--- src/rtl/pipe_control_unit.sv ---
// LEGv8 five-stage pipeline control: decode, ID/EX, EX/MEM and MEM/WB control registers, hazard stall and EX forwarding.
// Define FORWARDING_EN for forwarding with load-use stalls; without it every RAW hazard stalls until write-back completes.
module pipe_control_unit #(
    parameter int unsigned REG_AW   = 5,
    parameter int unsigned ZERO_REG = 31
) (
    input  logic              clk,
    input  logic              reset,
    input  logic [31:0]       instr_id,
    input  logic              id_valid,
    input  logic              branch_taken,
    output logic              stall,
    output logic [2:0]        ex_alu_op,
    output logic              ex_alu_src,
    output logic              ex_flag_write,
    output logic              ex_take_branch,
    output logic              ex_reg_branch,
    output logic [1:0]        ex_cond,
    output logic              ex_reg2loc,
    output logic              mem_read,
    output logic              mem_write,
    output logic              wb_reg_write,
    output logic              wb_mem_to_reg,
    output logic [REG_AW-1:0] wb_rd,
    output logic [1:0]        fwd_a,
    output logic [1:0]        fwd_b
);

    localparam logic [REG_AW-1:0] XZR     = REG_AW'(ZERO_REG);
    localparam logic [REG_AW-1:0] LINK_RG = REG_AW'(30);

    localparam logic [10:0] OP_ADDS = 11'h558;
    localparam logic [10:0] OP_SUBS = 11'h758;
    localparam logic [9:0]  OP_ADDI = 10'h244;
    localparam logic [10:0] OP_LDUR = 11'h7C2;
    localparam logic [10:0] OP_STUR = 11'h7C0;
    localparam logic [10:0] OP_BR   = 11'h6B0;
    localparam logic [7:0]  OP_CBZ  = 8'hB4;
    localparam logic [7:0]  OP_BC   = 8'h54;
    localparam logic [4:0]  COND_LT = 5'b01011;
    localparam logic [5:0]  OP_B    = 6'b000101;
    localparam logic [5:0]  OP_BL   = 6'b100101;

    localparam logic [2:0] ALU_ADD = 3'b010;
    localparam logic [2:0] ALU_SUB = 3'b011;
    localparam logic [1:0] CND_UNC = 2'b00;
    localparam logic [1:0] CND_CBZ = 2'b01;
    localparam logic [1:0] CND_LT  = 2'b10;

    typedef struct packed {
        logic [2:0]        alu_op;
        logic              alu_src;
        logic              flag_write;
        logic              take_branch;
        logic              reg_branch;
        logic [1:0]        cond;
        logic              reg2loc;
        logic              mem_read;
        logic              mem_write;
        logic              reg_write;
        logic              mem_to_reg;
        logic [REG_AW-1:0] rd;
        logic              src1_v;
        logic [REG_AW-1:0] src1;
        logic              src2_v;
        logic [REG_AW-1:0] src2;
    } idex_t;

    typedef struct packed {
        logic              mem_read;
        logic              mem_write;
        logic              reg_write;
        logic              mem_to_reg;
        logic [REG_AW-1:0] rd;
    } exmem_t;

    typedef struct packed {
        logic              reg_write;
        logic              mem_to_reg;
        logic [REG_AW-1:0] rd;
    } memwb_t;

    idex_t  dec_c, idex_q, idex_d;
    exmem_t exmem_q, exmem_d;
    memwb_t memwb_q, memwb_d;
    logic   ex_valid_q, ex_valid_d;
    logic   mem_valid_q, mem_valid_d;
    logic   wb_valid_q, wb_valid_d;
    logic   hazard_c, accept_c;
    logic   ex_dst_v_c, mem_dst_v_c, wb_dst_v_c;
    logic   unused_c;

    logic [REG_AW-1:0] rd_f, rn_f, rm_f;
    assign rd_f = REG_AW'(instr_id[4:0]);
    assign rn_f = REG_AW'(instr_id[9:5]);
    assign rm_f = REG_AW'(instr_id[20:16]);

    // Source/destination match; XZR never creates a dependency.
    function automatic logic reg_hit(input logic s_v, input logic [REG_AW-1:0] s,
                                     input logic d_v, input logic [REG_AW-1:0] d);
        return s_v && d_v && (s == d) && (s != XZR);
    endfunction

    // Instruction decode; unrecognised encodings leave every control at zero.
    always_comb begin
        dec_c = '0;
        if (instr_id[31:21] == OP_ADDS || instr_id[31:21] == OP_SUBS) begin
            dec_c.alu_op     = (instr_id[31:21] == OP_SUBS) ? ALU_SUB : ALU_ADD;
            dec_c.flag_write = 1'b1;
            dec_c.reg_write  = 1'b1;
            dec_c.rd         = rd_f;
            dec_c.src1_v     = 1'b1;
            dec_c.src1       = rn_f;
            dec_c.src2_v     = 1'b1;
            dec_c.src2       = rm_f;
        end else if (instr_id[31:22] == OP_ADDI) begin
            dec_c.alu_op    = ALU_ADD;
            dec_c.alu_src   = 1'b1;
            dec_c.reg_write = 1'b1;
            dec_c.rd        = rd_f;
            dec_c.src1_v    = 1'b1;
            dec_c.src1      = rn_f;
        end else if (instr_id[31:21] == OP_LDUR) begin
            dec_c.alu_op     = ALU_ADD;
            dec_c.alu_src    = 1'b1;
            dec_c.mem_read   = 1'b1;
            dec_c.reg_write  = 1'b1;
            dec_c.mem_to_reg = 1'b1;
            dec_c.rd         = rd_f;
            dec_c.src1_v     = 1'b1;
            dec_c.src1       = rn_f;
        end else if (instr_id[31:21] == OP_STUR) begin
            dec_c.alu_op    = ALU_ADD;
            dec_c.alu_src   = 1'b1;
            dec_c.mem_write = 1'b1;
            dec_c.reg2loc   = 1'b1;
            dec_c.src1_v    = 1'b1;
            dec_c.src1      = rn_f;
            dec_c.src2_v    = 1'b1;
            dec_c.src2      = rd_f;
        end else if (instr_id[31:21] == OP_BR) begin
            dec_c.take_branch = 1'b1;
            dec_c.reg_branch  = 1'b1;
            dec_c.cond        = CND_UNC;
            dec_c.src1_v      = 1'b1;
            dec_c.src1        = rn_f;
        end else if (instr_id[31:24] == OP_CBZ) begin
            dec_c.take_branch = 1'b1;
            dec_c.cond        = CND_CBZ;
            dec_c.reg2loc     = 1'b1;
            dec_c.src2_v      = 1'b1;
            dec_c.src2        = rd_f;
        end else if (instr_id[31:24] == OP_BC && instr_id[4:0] == COND_LT) begin
            dec_c.take_branch = 1'b1;
            dec_c.cond        = CND_LT;
        end else if (instr_id[31:26] == OP_B) begin
            dec_c.take_branch = 1'b1;
            dec_c.cond        = CND_UNC;
        end else if (instr_id[31:26] == OP_BL) begin
            dec_c.take_branch = 1'b1;
            dec_c.cond        = CND_UNC;
            dec_c.reg_write   = 1'b1;
            dec_c.rd          = LINK_RG;
        end
    end

    assign ex_dst_v_c  = ex_valid_q  && idex_q.reg_write;
    assign mem_dst_v_c = mem_valid_q && exmem_q.reg_write;
    assign wb_dst_v_c  = wb_valid_q  && memwb_q.reg_write;

`ifdef FORWARDING_EN
    // Only a load in EX cannot be forwarded in time.
    assign hazard_c = id_valid && idex_q.mem_read && ex_valid_q &&
                      (reg_hit(dec_c.src1_v, dec_c.src1, ex_dst_v_c, idex_q.rd) ||
                       reg_hit(dec_c.src2_v, dec_c.src2, ex_dst_v_c, idex_q.rd));

    always_comb begin
        fwd_a = 2'b00;
        fwd_b = 2'b00;
        if (reg_hit(ex_valid_q && idex_q.src1_v, idex_q.src1, mem_dst_v_c, exmem_q.rd)) begin
            fwd_a = 2'b01;
        end else if (reg_hit(ex_valid_q && idex_q.src1_v, idex_q.src1, wb_dst_v_c, memwb_q.rd)) begin
            fwd_a = 2'b10;
        end
        if (reg_hit(ex_valid_q && idex_q.src2_v, idex_q.src2, mem_dst_v_c, exmem_q.rd)) begin
            fwd_b = 2'b01;
        end else if (reg_hit(ex_valid_q && idex_q.src2_v, idex_q.src2, wb_dst_v_c, memwb_q.rd)) begin
            fwd_b = 2'b10;
        end
    end

    assign unused_c = ^instr_id[15:10];
`else
    // Without bypass paths the reader waits until the writer has left WB.
    assign hazard_c = id_valid &&
                      (reg_hit(dec_c.src1_v, dec_c.src1, ex_dst_v_c,  idex_q.rd)  ||
                       reg_hit(dec_c.src2_v, dec_c.src2, ex_dst_v_c,  idex_q.rd)  ||
                       reg_hit(dec_c.src1_v, dec_c.src1, mem_dst_v_c, exmem_q.rd) ||
                       reg_hit(dec_c.src2_v, dec_c.src2, mem_dst_v_c, exmem_q.rd) ||
                       reg_hit(dec_c.src1_v, dec_c.src1, wb_dst_v_c,  memwb_q.rd) ||
                       reg_hit(dec_c.src2_v, dec_c.src2, wb_dst_v_c,  memwb_q.rd));

    assign fwd_a = 2'b00;
    assign fwd_b = 2'b00;

    assign unused_c = ^{instr_id[15:10], idex_q.src1_v, idex_q.src1, idex_q.src2_v, idex_q.src2};
`endif

    // A taken branch squashes the ID instruction, which also cancels its stall.
    assign stall    = hazard_c && !branch_taken;
    assign accept_c = id_valid && !branch_taken && !hazard_c;

    always_comb begin
        ex_valid_d          = accept_c;
        idex_d              = accept_c ? dec_c : '0;
        mem_valid_d         = ex_valid_q;
        exmem_d             = '0;
        wb_valid_d          = mem_valid_q;
        memwb_d             = '0;
        if (ex_valid_q) begin
            exmem_d.mem_read   = idex_q.mem_read;
            exmem_d.mem_write  = idex_q.mem_write;
            exmem_d.reg_write  = idex_q.reg_write;
            exmem_d.mem_to_reg = idex_q.mem_to_reg;
            exmem_d.rd         = idex_q.rd;
        end
        if (mem_valid_q) begin
            memwb_d.reg_write  = exmem_q.reg_write;
            memwb_d.mem_to_reg = exmem_q.mem_to_reg;
            memwb_d.rd         = exmem_q.rd;
        end
    end

    always_ff @(posedge clk) begin
        if (reset) begin
            ex_valid_q  <= 1'b0;
            mem_valid_q <= 1'b0;
            wb_valid_q  <= 1'b0;
            idex_q      <= '0;
            exmem_q     <= '0;
            memwb_q     <= '0;
        end else begin
            ex_valid_q  <= ex_valid_d;
            mem_valid_q <= mem_valid_d;
            wb_valid_q  <= wb_valid_d;
            idex_q      <= idex_d;
            exmem_q     <= exmem_d;
            memwb_q     <= memwb_d;
        end
    end

    assign ex_alu_op      = ex_valid_q  ? idex_q.alu_op      : 3'b000;
    assign ex_alu_src     = ex_valid_q  && idex_q.alu_src;
    assign ex_flag_write  = ex_valid_q  && idex_q.flag_write;
    assign ex_take_branch = ex_valid_q  && idex_q.take_branch;
    assign ex_reg_branch  = ex_valid_q  && idex_q.reg_branch;
    assign ex_cond        = ex_valid_q  ? idex_q.cond        : 2'b00;
    assign ex_reg2loc     = ex_valid_q  && idex_q.reg2loc;
    assign mem_read       = mem_valid_q && exmem_q.mem_read;
    assign mem_write      = mem_valid_q && exmem_q.mem_write;
    assign wb_reg_write   = wb_valid_q  && memwb_q.reg_write;
    assign wb_mem_to_reg  = wb_valid_q  && memwb_q.mem_to_reg;
    assign wb_rd          = wb_valid_q  ? memwb_q.rd         : '0;

endmodule

--- config.mk ---
export PLATFORM = ihp-sg13g2
export DESIGN_NAME = pipe_control_unit
export DESIGN_NICKNAME = d
export VERILOG_FILES = /design/src/rtl/pipe_control_unit.sv
export SDC_FILE = /design/constraint.sdc
export NUM_CORES = 1
export LEC_CHECK = 0
export ABC_CLOCK_PERIOD_IN_PS = 4450
export BUFFER_PORTS_ARGS = -buffer_cell sg13g2_buf_2
export CAP_MARGIN = 20
export CELL_PAD_IN_SITES_DETAIL_PLACEMENT = 0
export CELL_PAD_IN_SITES_GLOBAL_PLACEMENT = 1
export CORE_ASPECT_RATIO = 1.4
export CORE_MARGIN = 20
export CORE_UTILIZATION = 45
export DETAILED_ROUTE_END_ITERATION = 10
export PLACE_DENSITY = 0.94
export SYNTH_ARGS = -nofsm -noshare
export SYNTH_HDL_FRONTEND = slang
export SYNTH_SLANG_ARGS = --single-unit
--- constraint.sdc ---
create_clock -name clk -period 4.45 [get_ports clk]
set_input_delay 0.2225 -clock clk [delete_from_list [all_inputs] [get_ports clk]]
set_output_delay 0.2225 -clock clk [all_outputs]
set_load 0.05 [all_outputs]
# == After elaboration in Yosys (flattened, before gate mapping) ==
# Cells that the tools add are included.
# totals
elab_cells,140
register_bits,36
out_inout_bits,24
in_bits,36
# op_classes
reduce_logical,51
n_mux,45
eq_ne,19
bitwise_logic,3
# ops
op,count
11-bit == test (second input constant),5
5-bit 2-to-1 mux,7
1-bit logical AND,34
5-bit == test,6
6-bit 2-to-1 mux,5
1-bit 2-to-1 mux,22
11-bit 2-to-1 mux,2
17-bit 2-to-1 mux,1
3-bit 2-to-1 mux,5
12-bit 2-to-1 mux,1
10-bit == test (second input constant),1
5-bit inequality test (second input constant),2
8-bit by 7-bit == test with 1-bit output (second input constant),1
8-bit == test (second input constant),1
8-bit OR reduction,1
7-bit OR reduction,1
6-bit by 3-bit == test with 1-bit output (second input constant),1
6-bit == test (second input constant),1
1-bit logical OR,6
2-bit OR reduction,3
6-bit OR reduction,1
5-bit by 4-bit == test with 1-bit output (second input constant),1
5-bit OR reduction,1
2-bit 2-to-1 mux,2
4 further kinds,7

# == Logic depth before layout (Yosys ltp) ==
# Gate-level depths: netlist of run 1.
# logic_depth
depth_word,23
depth_mapped,10

# == Worst setup path after synthesis of run 1 ==
# OpenSTA, ideal clock, no wires.
# synth_timing
path_kind,input-to-output
startpoint,input instr_id[25]
endpoint,output stall
setup_slack_ps,2444
cell_stages,9
t_arrival_ps,1783
path_buffers,1
t_required_ps,4228
cell_sequence,or2_1 > nor4_2 > a22oi_1 > a21o_1 > a221oi_1 > nand4_1 > nand4_1 > buf_8 > and4_1
# synth_via
elab_chain_len,17
word_cells_on_any_way,50
cone_classes,15 x eq/ne; 9 x mux; 26 x reduce/logical
# synth_lines
element,line_no,source
from (decl),9,"input logic [31:0] instr_id,"
8-bit == test,147,end else if (instr_id[31:24] == OP_CBZ) begin
6-bit 2-to-1 mux,147,
6-bit 2-to-1 mux,141,end else if (instr_id[31:21] == OP_BR) begin
12-bit 2-to-1 mux,132,end else if (instr_id[31:21] == OP_STUR) begin
6-bit 2-to-1 mux,123,end else if (instr_id[31:21] == OP_LDUR) begin
6-bit 2-to-1 mux,116,end else if (instr_id[31:22] == OP_ADDI) begin
17-bit 2-to-1 mux *,107,if (instr_id[31:21] == OP_ADDS || instr_id[31:21] == OP_SUBS) begin
5-bit == test or 1-bit logical AND (tied branches),101,return s_v && d_v && (s == d) && (s != XZR);
1-bit logical AND (2 in a row),101,
1-bit logical OR,196,"(reg_hit(dec_c.src1_v, dec_c.src1, ex_dst_v_c, idex_q.rd) ||"
1-bit logical OR,197,"reg_hit(dec_c.src2_v, dec_c.src2, ex_dst_v_c, idex_q.rd) ||"
1-bit logical OR,198,"reg_hit(dec_c.src1_v, dec_c.src1, mem_dst_v_c, exmem_q.rd) ||"
1-bit logical OR,199,"reg_hit(dec_c.src2_v, dec_c.src2, mem_dst_v_c, exmem_q.rd) ||"
1-bit logical OR *,200,"reg_hit(dec_c.src1_v, dec_c.src1, wb_dst_v_c, memwb_q.rd) ||"
1-bit logical AND *,195,assign hazard_c = id_valid &&
1-bit logical AND *,210,assign stall = hazard_c && !branch_taken;
to (decl),12,"output logic stall,"
# Mark *: on every way between the ends. The rest lies on a longest branch, timed or not.

# == Final worst setup path of run 1 ==
# layout_timing
startpoint,input instr_id[21]
endpoint,output stall
# layout_via
elab_chain_len,16
word_cells_on_any_way,47
cone_classes,13 x eq/ne; 8 x mux; 26 x reduce/logical
# layout_lines
element,line_no
11-bit == test,141
6-bit 2-to-1 mux,141
12-bit 2-to-1 mux,132
11-bit 2-to-1 mux or 6-bit 2-to-1 mux (tied branches),123
11-bit 2-to-1 mux or 6-bit 2-to-1 mux (tied branches),116
17-bit 2-to-1 mux *,107
5-bit == test or 1-bit logical AND (tied branches),101
1-bit logical AND (2 in a row),101
1-bit logical OR,196
1-bit logical OR,197
1-bit logical OR,198
1-bit logical OR,199
1-bit logical OR *,200
1-bit logical AND *,195
1-bit logical AND *,210
# Marked as above.

==> results of run 1 <==
cell usage after synthesis, types with 2 or more instances:
cell type | number | share of area
nor4_2 | 4 | 0.022
nor4_1 | 7 | 0.020
nor2b_1 | 6 | 0.014
nand2b_1 | 4 | 0.0093
xnor2_1 | 13 | 0.048
inv_1 | 19 | 0.026
a21o_1 | 6 | 0.020
o21ai_1 | 5 | 0.012
a21oi_1 | 21 | 0.049
nand4_1 | 6 | 0.017
xor2_1 | 11 | 0.041
a221oi_1 | 5 | 0.019
nand2_1 | 19 | 0.035
nand3b_1 | 2 | 0.0065
a22oi_1 | 7 | 0.019
and4_1 | 2 | 0.0074
nor3_1 | 7 | 0.016
nand2b_2 | 2 | 0.0074
nand3_1 | 18 | 0.042
dfrbpq_1 | 35 | 0.44
and2_1 | 33 | 0.077
nor2_1 | 9 | 0.017
buf_1 | 6 | 0.011
layer usage:
metal | vias to the layer above | track usage
Metal3 | 37 | 0.0840
Metal2 | 819 | 0.183
Metal5 | - | 0
Metal1 | 1061 | -
Metal4 | 0 | 0.00137
area by class of cell:
type,count,area share
repair buffers,56,0.104
tie cells,40,0.0612
flip-flops and latches,35,0.362
multi-input cells,190,0.418
inverters,19,0.0218
clock buffers,9,0.0276
clock inverters,5,0.00574
metrics by stage:
stage               utilization  std cells  power, mW  hold slack [ns]
floorplan                     -        293      0.454            0.244
global placement          0.553        340      0.470            0.246
detailed placement        0.553        340      0.471            0.250
CTS                       0.573        354      0.619            0.168
global route              0.573        354      0.635            0.162
finish                    0.573        354      0.616            0.170
registers in the layout (all words and copies together) (netlist names):
| signal | cells |
|---|---|
| idex_q | 17 |
| exmem_q | 8 |
| memwb_q | 7 |
| ex_valid_q | 1 |
| mem_valid_q | 1 |
| wb_valid_q | 1 |
worst paths after layout:
path | startpoint | to | slack [ns] | depth (start not counted)
hold reg to reg | idex_q[17] | exmem_q[5] | 0.26 | 1
setup reg to reg | memwb_q[2] | idex_q[25] | 2.96 | 8
setup / recovery | instr_id[21] | stall | 2.11 | 10
hold / removal | reset | memwb_q[5] | 0.17 | 2
power by group:
group	switching (mW)	internal [mW]
logic	0.0254	0.0138
registers	0.000934	0.427
clock network	0.0714	0.0773
critical path: stages:
cell	delay [ns]
buf_2	0.05
nand2b_1	0.13
nor4_2	0.33
nand3_1	0.36
a21o_1	0.19
a221oi_1	0.16
nand4_1	0.21
nand4_1	0.14
and4_1	0.17
buf_2	0.15
cells by family after synthesis:
logic type                Yosys count
AOI/OAI and AO/OA                  44
and+or+nand+nor                   122
xor gates and xnor gates           24
buffers and inverters              28
DFF                                35
other                               2
cell usage in the layout (no fill, tap or decap), types with 4 or more instances in the layout:
master,n
a221oi_1,5
xnor2_1,13
nor4_1,7
buf_4,9
and2_1,33
a22oi_1,7
nor2_1,9
inv_1,24
nand3_1,18
buf_2,48
nor2b_1,6
buf_1,8
a21o_1,6
nand2b_1,4
nor3_1,7
dfrbpq_1,35
nand4_1,6
nand2_1,19
tielo,5
o21ai_1,5
a21oi_1,21
xor2_1,11
nor4_2,4
tiehi,35
==> flow_metrics.py, run 1 <==
metrics = {
    "sta": {
        "finalSetupViolations": 0,
        "fin_crit_ns": 2.34,
        "slew_headroom": 0.856,
        "worst_slack_ns": 2.11,
        "fin_skew_ns": 0.00593,
        "worst_slew_pin_slew_ns": 0.361,
        "drv_fanout": 0,
        "rsz0062_at_grt": "no",
        "fmax_mhz": 426,
        "slew_viol_final": 0,
        "fin_crit_sh": 0.527,
        "fin_setup_tns_ns": 0,
        "hold_violations": 0,
    },
    "die": {
        "die_h_um": 150,
        "rows": 28,
        "tap_cells": 0,
        "start_util": 0.472,
        "dieArea_mm2": 0.0178,
        "dieWidth_um": 119,
        "core_mm2": 0.00828,
        "pin_count": 60,
    },
    "route": {
        "top_layer": "Metal4",
        "routed_wl_mm": 7.77,
        "metal4_wirelength_um": 160,
        "dr.first_iter.drc_count": 151,
        "drc": 0,
        "wl_metal2_mm": 4.72,
        "vias": 1917,
        "metal3_length_mm": 2.89,
        "wire_per_inst_um": 22.0,
        "antenna_left": 0,
        "vias_per_cell": 5.42,
        "dr.pass1.iters": 4,
    },
    "logic_synthesis": {
        "yosysUniqueCellTypes": 31,
        "ys_ff_latch": 35,
        "yosysWarnings": 1,
        "synth_area_mm2": 0.00390,
        "ys.flop_type": "dfrbpq_1",
        "synth_xor_area_frac": 0.0892,
        "synth_compound_area_frac": 0.118,
        "synth_mux_area_frac": 0,
        "synthSimpleGateAreaFrac": 0.300,
        "avgSynthCellArea_um2": 15.3,
        "syn-instance-count": 255,
        "synth_comb_area_leader": "simple AND/OR/NAND/NOR gates",
        "ys_seq_area_frac": 0.439,
    },
    "clock_tree": {
        "cts_setup_buffers": 0,
        "clock_path_buffers": 2,
        "numCtsBuffers": 9,
        "hold_buffers": 0,
        "htree_levels": 3,
        "cts_resized": 0,
        "cts_sinks": 35,
        "path_clk_slew_ns": 0.04,
        "cts_root_buf": "buf_4",
        "cts_tree": "built",
        "clk-insertion-delay-late_ns": 0.22,
    },
    "global_route": {
        "grt_pass1_wl_mm": 12.4,
        "grt_max_degree": 9,
        "track_usage": 0.0635,
        "gr-total-overflow": 0,
        "grt_pass1_vias": 1996,
        "antenna_found_initial": 0,
    },
    "cells_and_area": {
        "drive_gt1_frac": 0.184,
        "nNetsFinal": 387,
        "multiInputGateArea_mm2": 0.00198,
        "design_area_mm2": 0.00474,
        "regArea_mm2": 0.00171,
        "area_growth_pct": 21.4,
        "fillers": 482,
        "antennaDiodeCount": 0,
    },
    "place": {
        "dp_hpwl_mm": 6.55,
        "place_ws_ns": 2.16,
        "gp_congestion": 0.530,
        "port-buffer-count": 48,
        "placed_cell_area_mm2": 0.00458,
    },
    "run": {
        "drv_cap": 0,
    },
    "worst_setup_path": {
        "cp-start-kind": "input port",
        "critical_path_required_ns": 4.23,
        "critPathMaxFanout": 7,
        "worstPathArrival_ns": 2.12,
        "path_class": "input port to primary output",
        "cp-end-kind": "primary output",
    },
    "status": {
        "outcome": "finished clean",
    },
    "power": {
        "ir_worst_vdd_mv": 1.33,
        "power.leakage_nw": 237,
        "power.density_mw_per_mm2": 130,
    },
    "min_path": {
        "hold_path.class": "input port to flop",
    },
}
(Power assumes the default switching activity.)
==> run 2, diff against run 1 <==
==> config.mk (replaced) <==
export PLATFORM = ihp-sg13g2
export DESIGN_NAME = pipe_control_unit
export DESIGN_NICKNAME = d
export VERILOG_FILES = /design/src/rtl/pipe_control_unit.sv
export SDC_FILE = /design/constraint.sdc
export NUM_CORES = 1
export LEC_CHECK = 0
export ABC_CLOCK_PERIOD_IN_PS = 2100
export BUFFER_PORTS_ARGS = -buffer_cell sg13g2_buf_2
export CAP_MARGIN = 20
export CELL_PAD_IN_SITES_DETAIL_PLACEMENT = 0
export CELL_PAD_IN_SITES_GLOBAL_PLACEMENT = 1
export CORE_ASPECT_RATIO = 1.4
export CORE_MARGIN = 20
export CORE_UTILIZATION = 38
export DETAILED_ROUTE_END_ITERATION = 10
export PLACE_DENSITY = 0.85
export SYNTH_ARGS = -nofsm -noshare
export SYNTH_HDL_FRONTEND = slang
export SYNTH_SLANG_ARGS = --single-unit
==> constraint.sdc (replaced) <==
create_clock -name clk -period 2.1 [get_ports clk]
set_input_delay 0.105 -clock clk [delete_from_list [all_inputs] [get_ports clk]]
set_output_delay 0.105 -clock clk [all_outputs]
set_load 0.05 [all_outputs]
==> run 2 against run 1 <==
Effect of this change: via count is 1.7% higher; combinational power is 110% higher; count of clock-buffer cells in the layout stayed put; worst hold slack worse by 0.12 ns; clock power is 110% higher; largest cell class unchanged; highest routed layer unchanged.
==> flow_metrics.py, run 2 (synthesized netlist as in run 1, its figures left out) <==
metrics = {
    "clock_tree": {
        "clk-insertion-delay-late_ns": 0.22,
        "cts_setup_buffers": 0,
        "cts_tree": "built",
        "numCtsBuffers": 9,
        "cts_root_buf": "buf_4",
        "cts_resized": 0,
        "clock_path_buffers": 2,
        "cts_sinks": 35,
        "hold_buffers": 0,
        "htree_levels": 3,
        "path_clk_slew_ns": 0.04,
    },
    "cells_and_area": {
        "largest_reg_flops": 17,
        "antennaDiodeCount": 0,
        "regMostFlops": "idex_q",
        "area_growth_pct": 22.4,
        "drive_gt1_frac": 0.181,
        "final_common_cell": "buf_2",
        "design_area_mm2": 0.00478,
        "nNetsFinal": 392,
        "fillers": 611,
        "mostFrequentLayoutCells": "48 x buf_2, 35 x dfrbpq_1, 35 x tiehi",
        "reg_top3": "idex_q: 17 flops, exmem_q: 8 flops, memwb_q: 7 flops",
    },
    "route": {
        "routed_wl_mm": 7.97,
        "vias_per_cell": 5.43,
        "vias": 1949,
        "wire_per_inst_um": 22.2,
        "dr.pass1.iters": 4,
        "dr.first_iter.drc_count": 70,
        "antenna_left": 0,
        "drc": 0,
    },
    "sta": {
        "rsz0062_at_grt": "no",
        "hold_violations": 0,
        "fin_crit_sh": 0.900,
        "fmax_mhz": 529,
        "fin_skew_ns": 0.00475,
        "fin_setup_tns_ns": 0,
        "slew_headroom": 0.870,
        "finalSetupViolations": 0,
        "fin_crit_ns": 1.89,
        "drv_fanout": 0,
        "slew_viol_final": 0,
        "worst_slew_pin_slew_ns": 0.326,
    },
    "power": {
        "power.leakage_nw": 345,
        "power_mw": 1.30,
        "ir_worst_vdd_mv": 2.32,
        "power.density_mw_per_mm2": 273,
    },
    "die": {
        "core_mm2": 0.0100,
        "pin_count": 60,
        "tap_cells": 0,
        "start_util": 0.390,
        "die_h_um": 160,
        "dieArea_mm2": 0.0201,
        "rows": 31,
        "dieWidth_um": 126,
    },
    "place": {
        "dp_hpwl_mm": 6.70,
        "gp_congestion": 0.531,
        "placed_cell_area_mm2": 0.00462,
        "port-buffer-count": 48,
    },
    "min_path": {
        "hold_path.class": "input port to flop",
    },
    "worst_setup_path": {
        "cp-end-kind": "primary output",
        "critical_path_required_ns": 2.00,
        "worstPathArrival_ns": 1.78,
        "path_class": "input port to primary output",
        "cp-start-kind": "input port",
        "critPathMaxFanout": 7,
    },
    "global_route": {
        "grt_pass1_wl_mm": 12.7,
        "grt_pass1_vias": 2035,
        "antenna_found_initial": 0,
        "track_usage": 0.0568,
        "grt_max_degree": 9,
        "gr-total-overflow": 0,
    },
    "run": {
        "drv_cap": 0,
    },
    "status": {
        "outcome": "finished clean",
    },
}
-- run 2: changes by cell type in the layout (fill, tap and decap cells not counted) --
cell,delta
buf_1,+5
-- run 2: metrics by stage --
step | setup WS, ns | utilization | cells | hold WS (ns)
after floorplan | 0.329 | - | 293 | 0.158
after global placement | 0.214 | 0.461 | 345 | 0.247
after detailed placement | 0.206 | 0.461 | 345 | 0.251
after CTS | 0.208 | 0.477 | 359 | 0.0415
after global routing | 0.0881 | 0.477 | 359 | 0.0339
final | 0.211 | 0.477 | 359 | 0.0480
-- run 2: final timing paths --
kind / from / endpoint / slack, ns / cells after the start
max: instr_id[21] / stall / 0.21 / 10
min reg2reg: idex_q[19] / exmem_q[7] / 0.26 / 1
min: reset / memwb_q[5] / 0.05 / 2
max reg2reg: idex_q[15] / idex_q[29] / 0.65 / 8
-- run 2: report_power, final --
part | total (mW) | internal (mW) | switching [mW]
logic | 0.0835 | 0.0296 | 0.0539
clock network | 0.315 | 0.164 | 0.151
registers | 0.906 | 0.904 | 0.00194
-- run 2: area by class of cell --
| cell class | count | area [um^2] | share of cell area |
|---|---|---|---|
| Inverter | 19 | 103 | 0.0216 |
| Clock inverter | 5 | 27.2 | 0.00570 |
| Sequential cell | 35 | 1710 | 0.359 |
| Clock buffer | 9 | 131 | 0.0273 |
| Timing Repair Buffer | 61 | 530 | 0.111 |
| Multi-Input combinational cell | 190 | 1980 | 0.415 |
| Tie cell | 40 | 290 | 0.0608 |
-- run 2: worst max-delay path: stages --
cell and delay [ns]:
buf_2 0.06, nand2b_1 0.13, nor4_2 0.25, a22oi_1 0.27
a21o_1 0.18, a221oi_1 0.17, nand4_1 0.20, nand4_1 0.10
and4_1 0.17, buf_2 0.15
-- run 2: routing by layer --
| layer | wire length, um | GRT usage | vias to the layer above |
|---|---|---|---|
| Metal2 | 4620 | 0.158 | 841 |
| Metal3 | 3070 | 0.0779 | 37 |
| Metal1 | - | - | 1071 |
| Metal5 | 0 | 0 | - |
| Metal4 | 279 | 0.00116 | 0 |
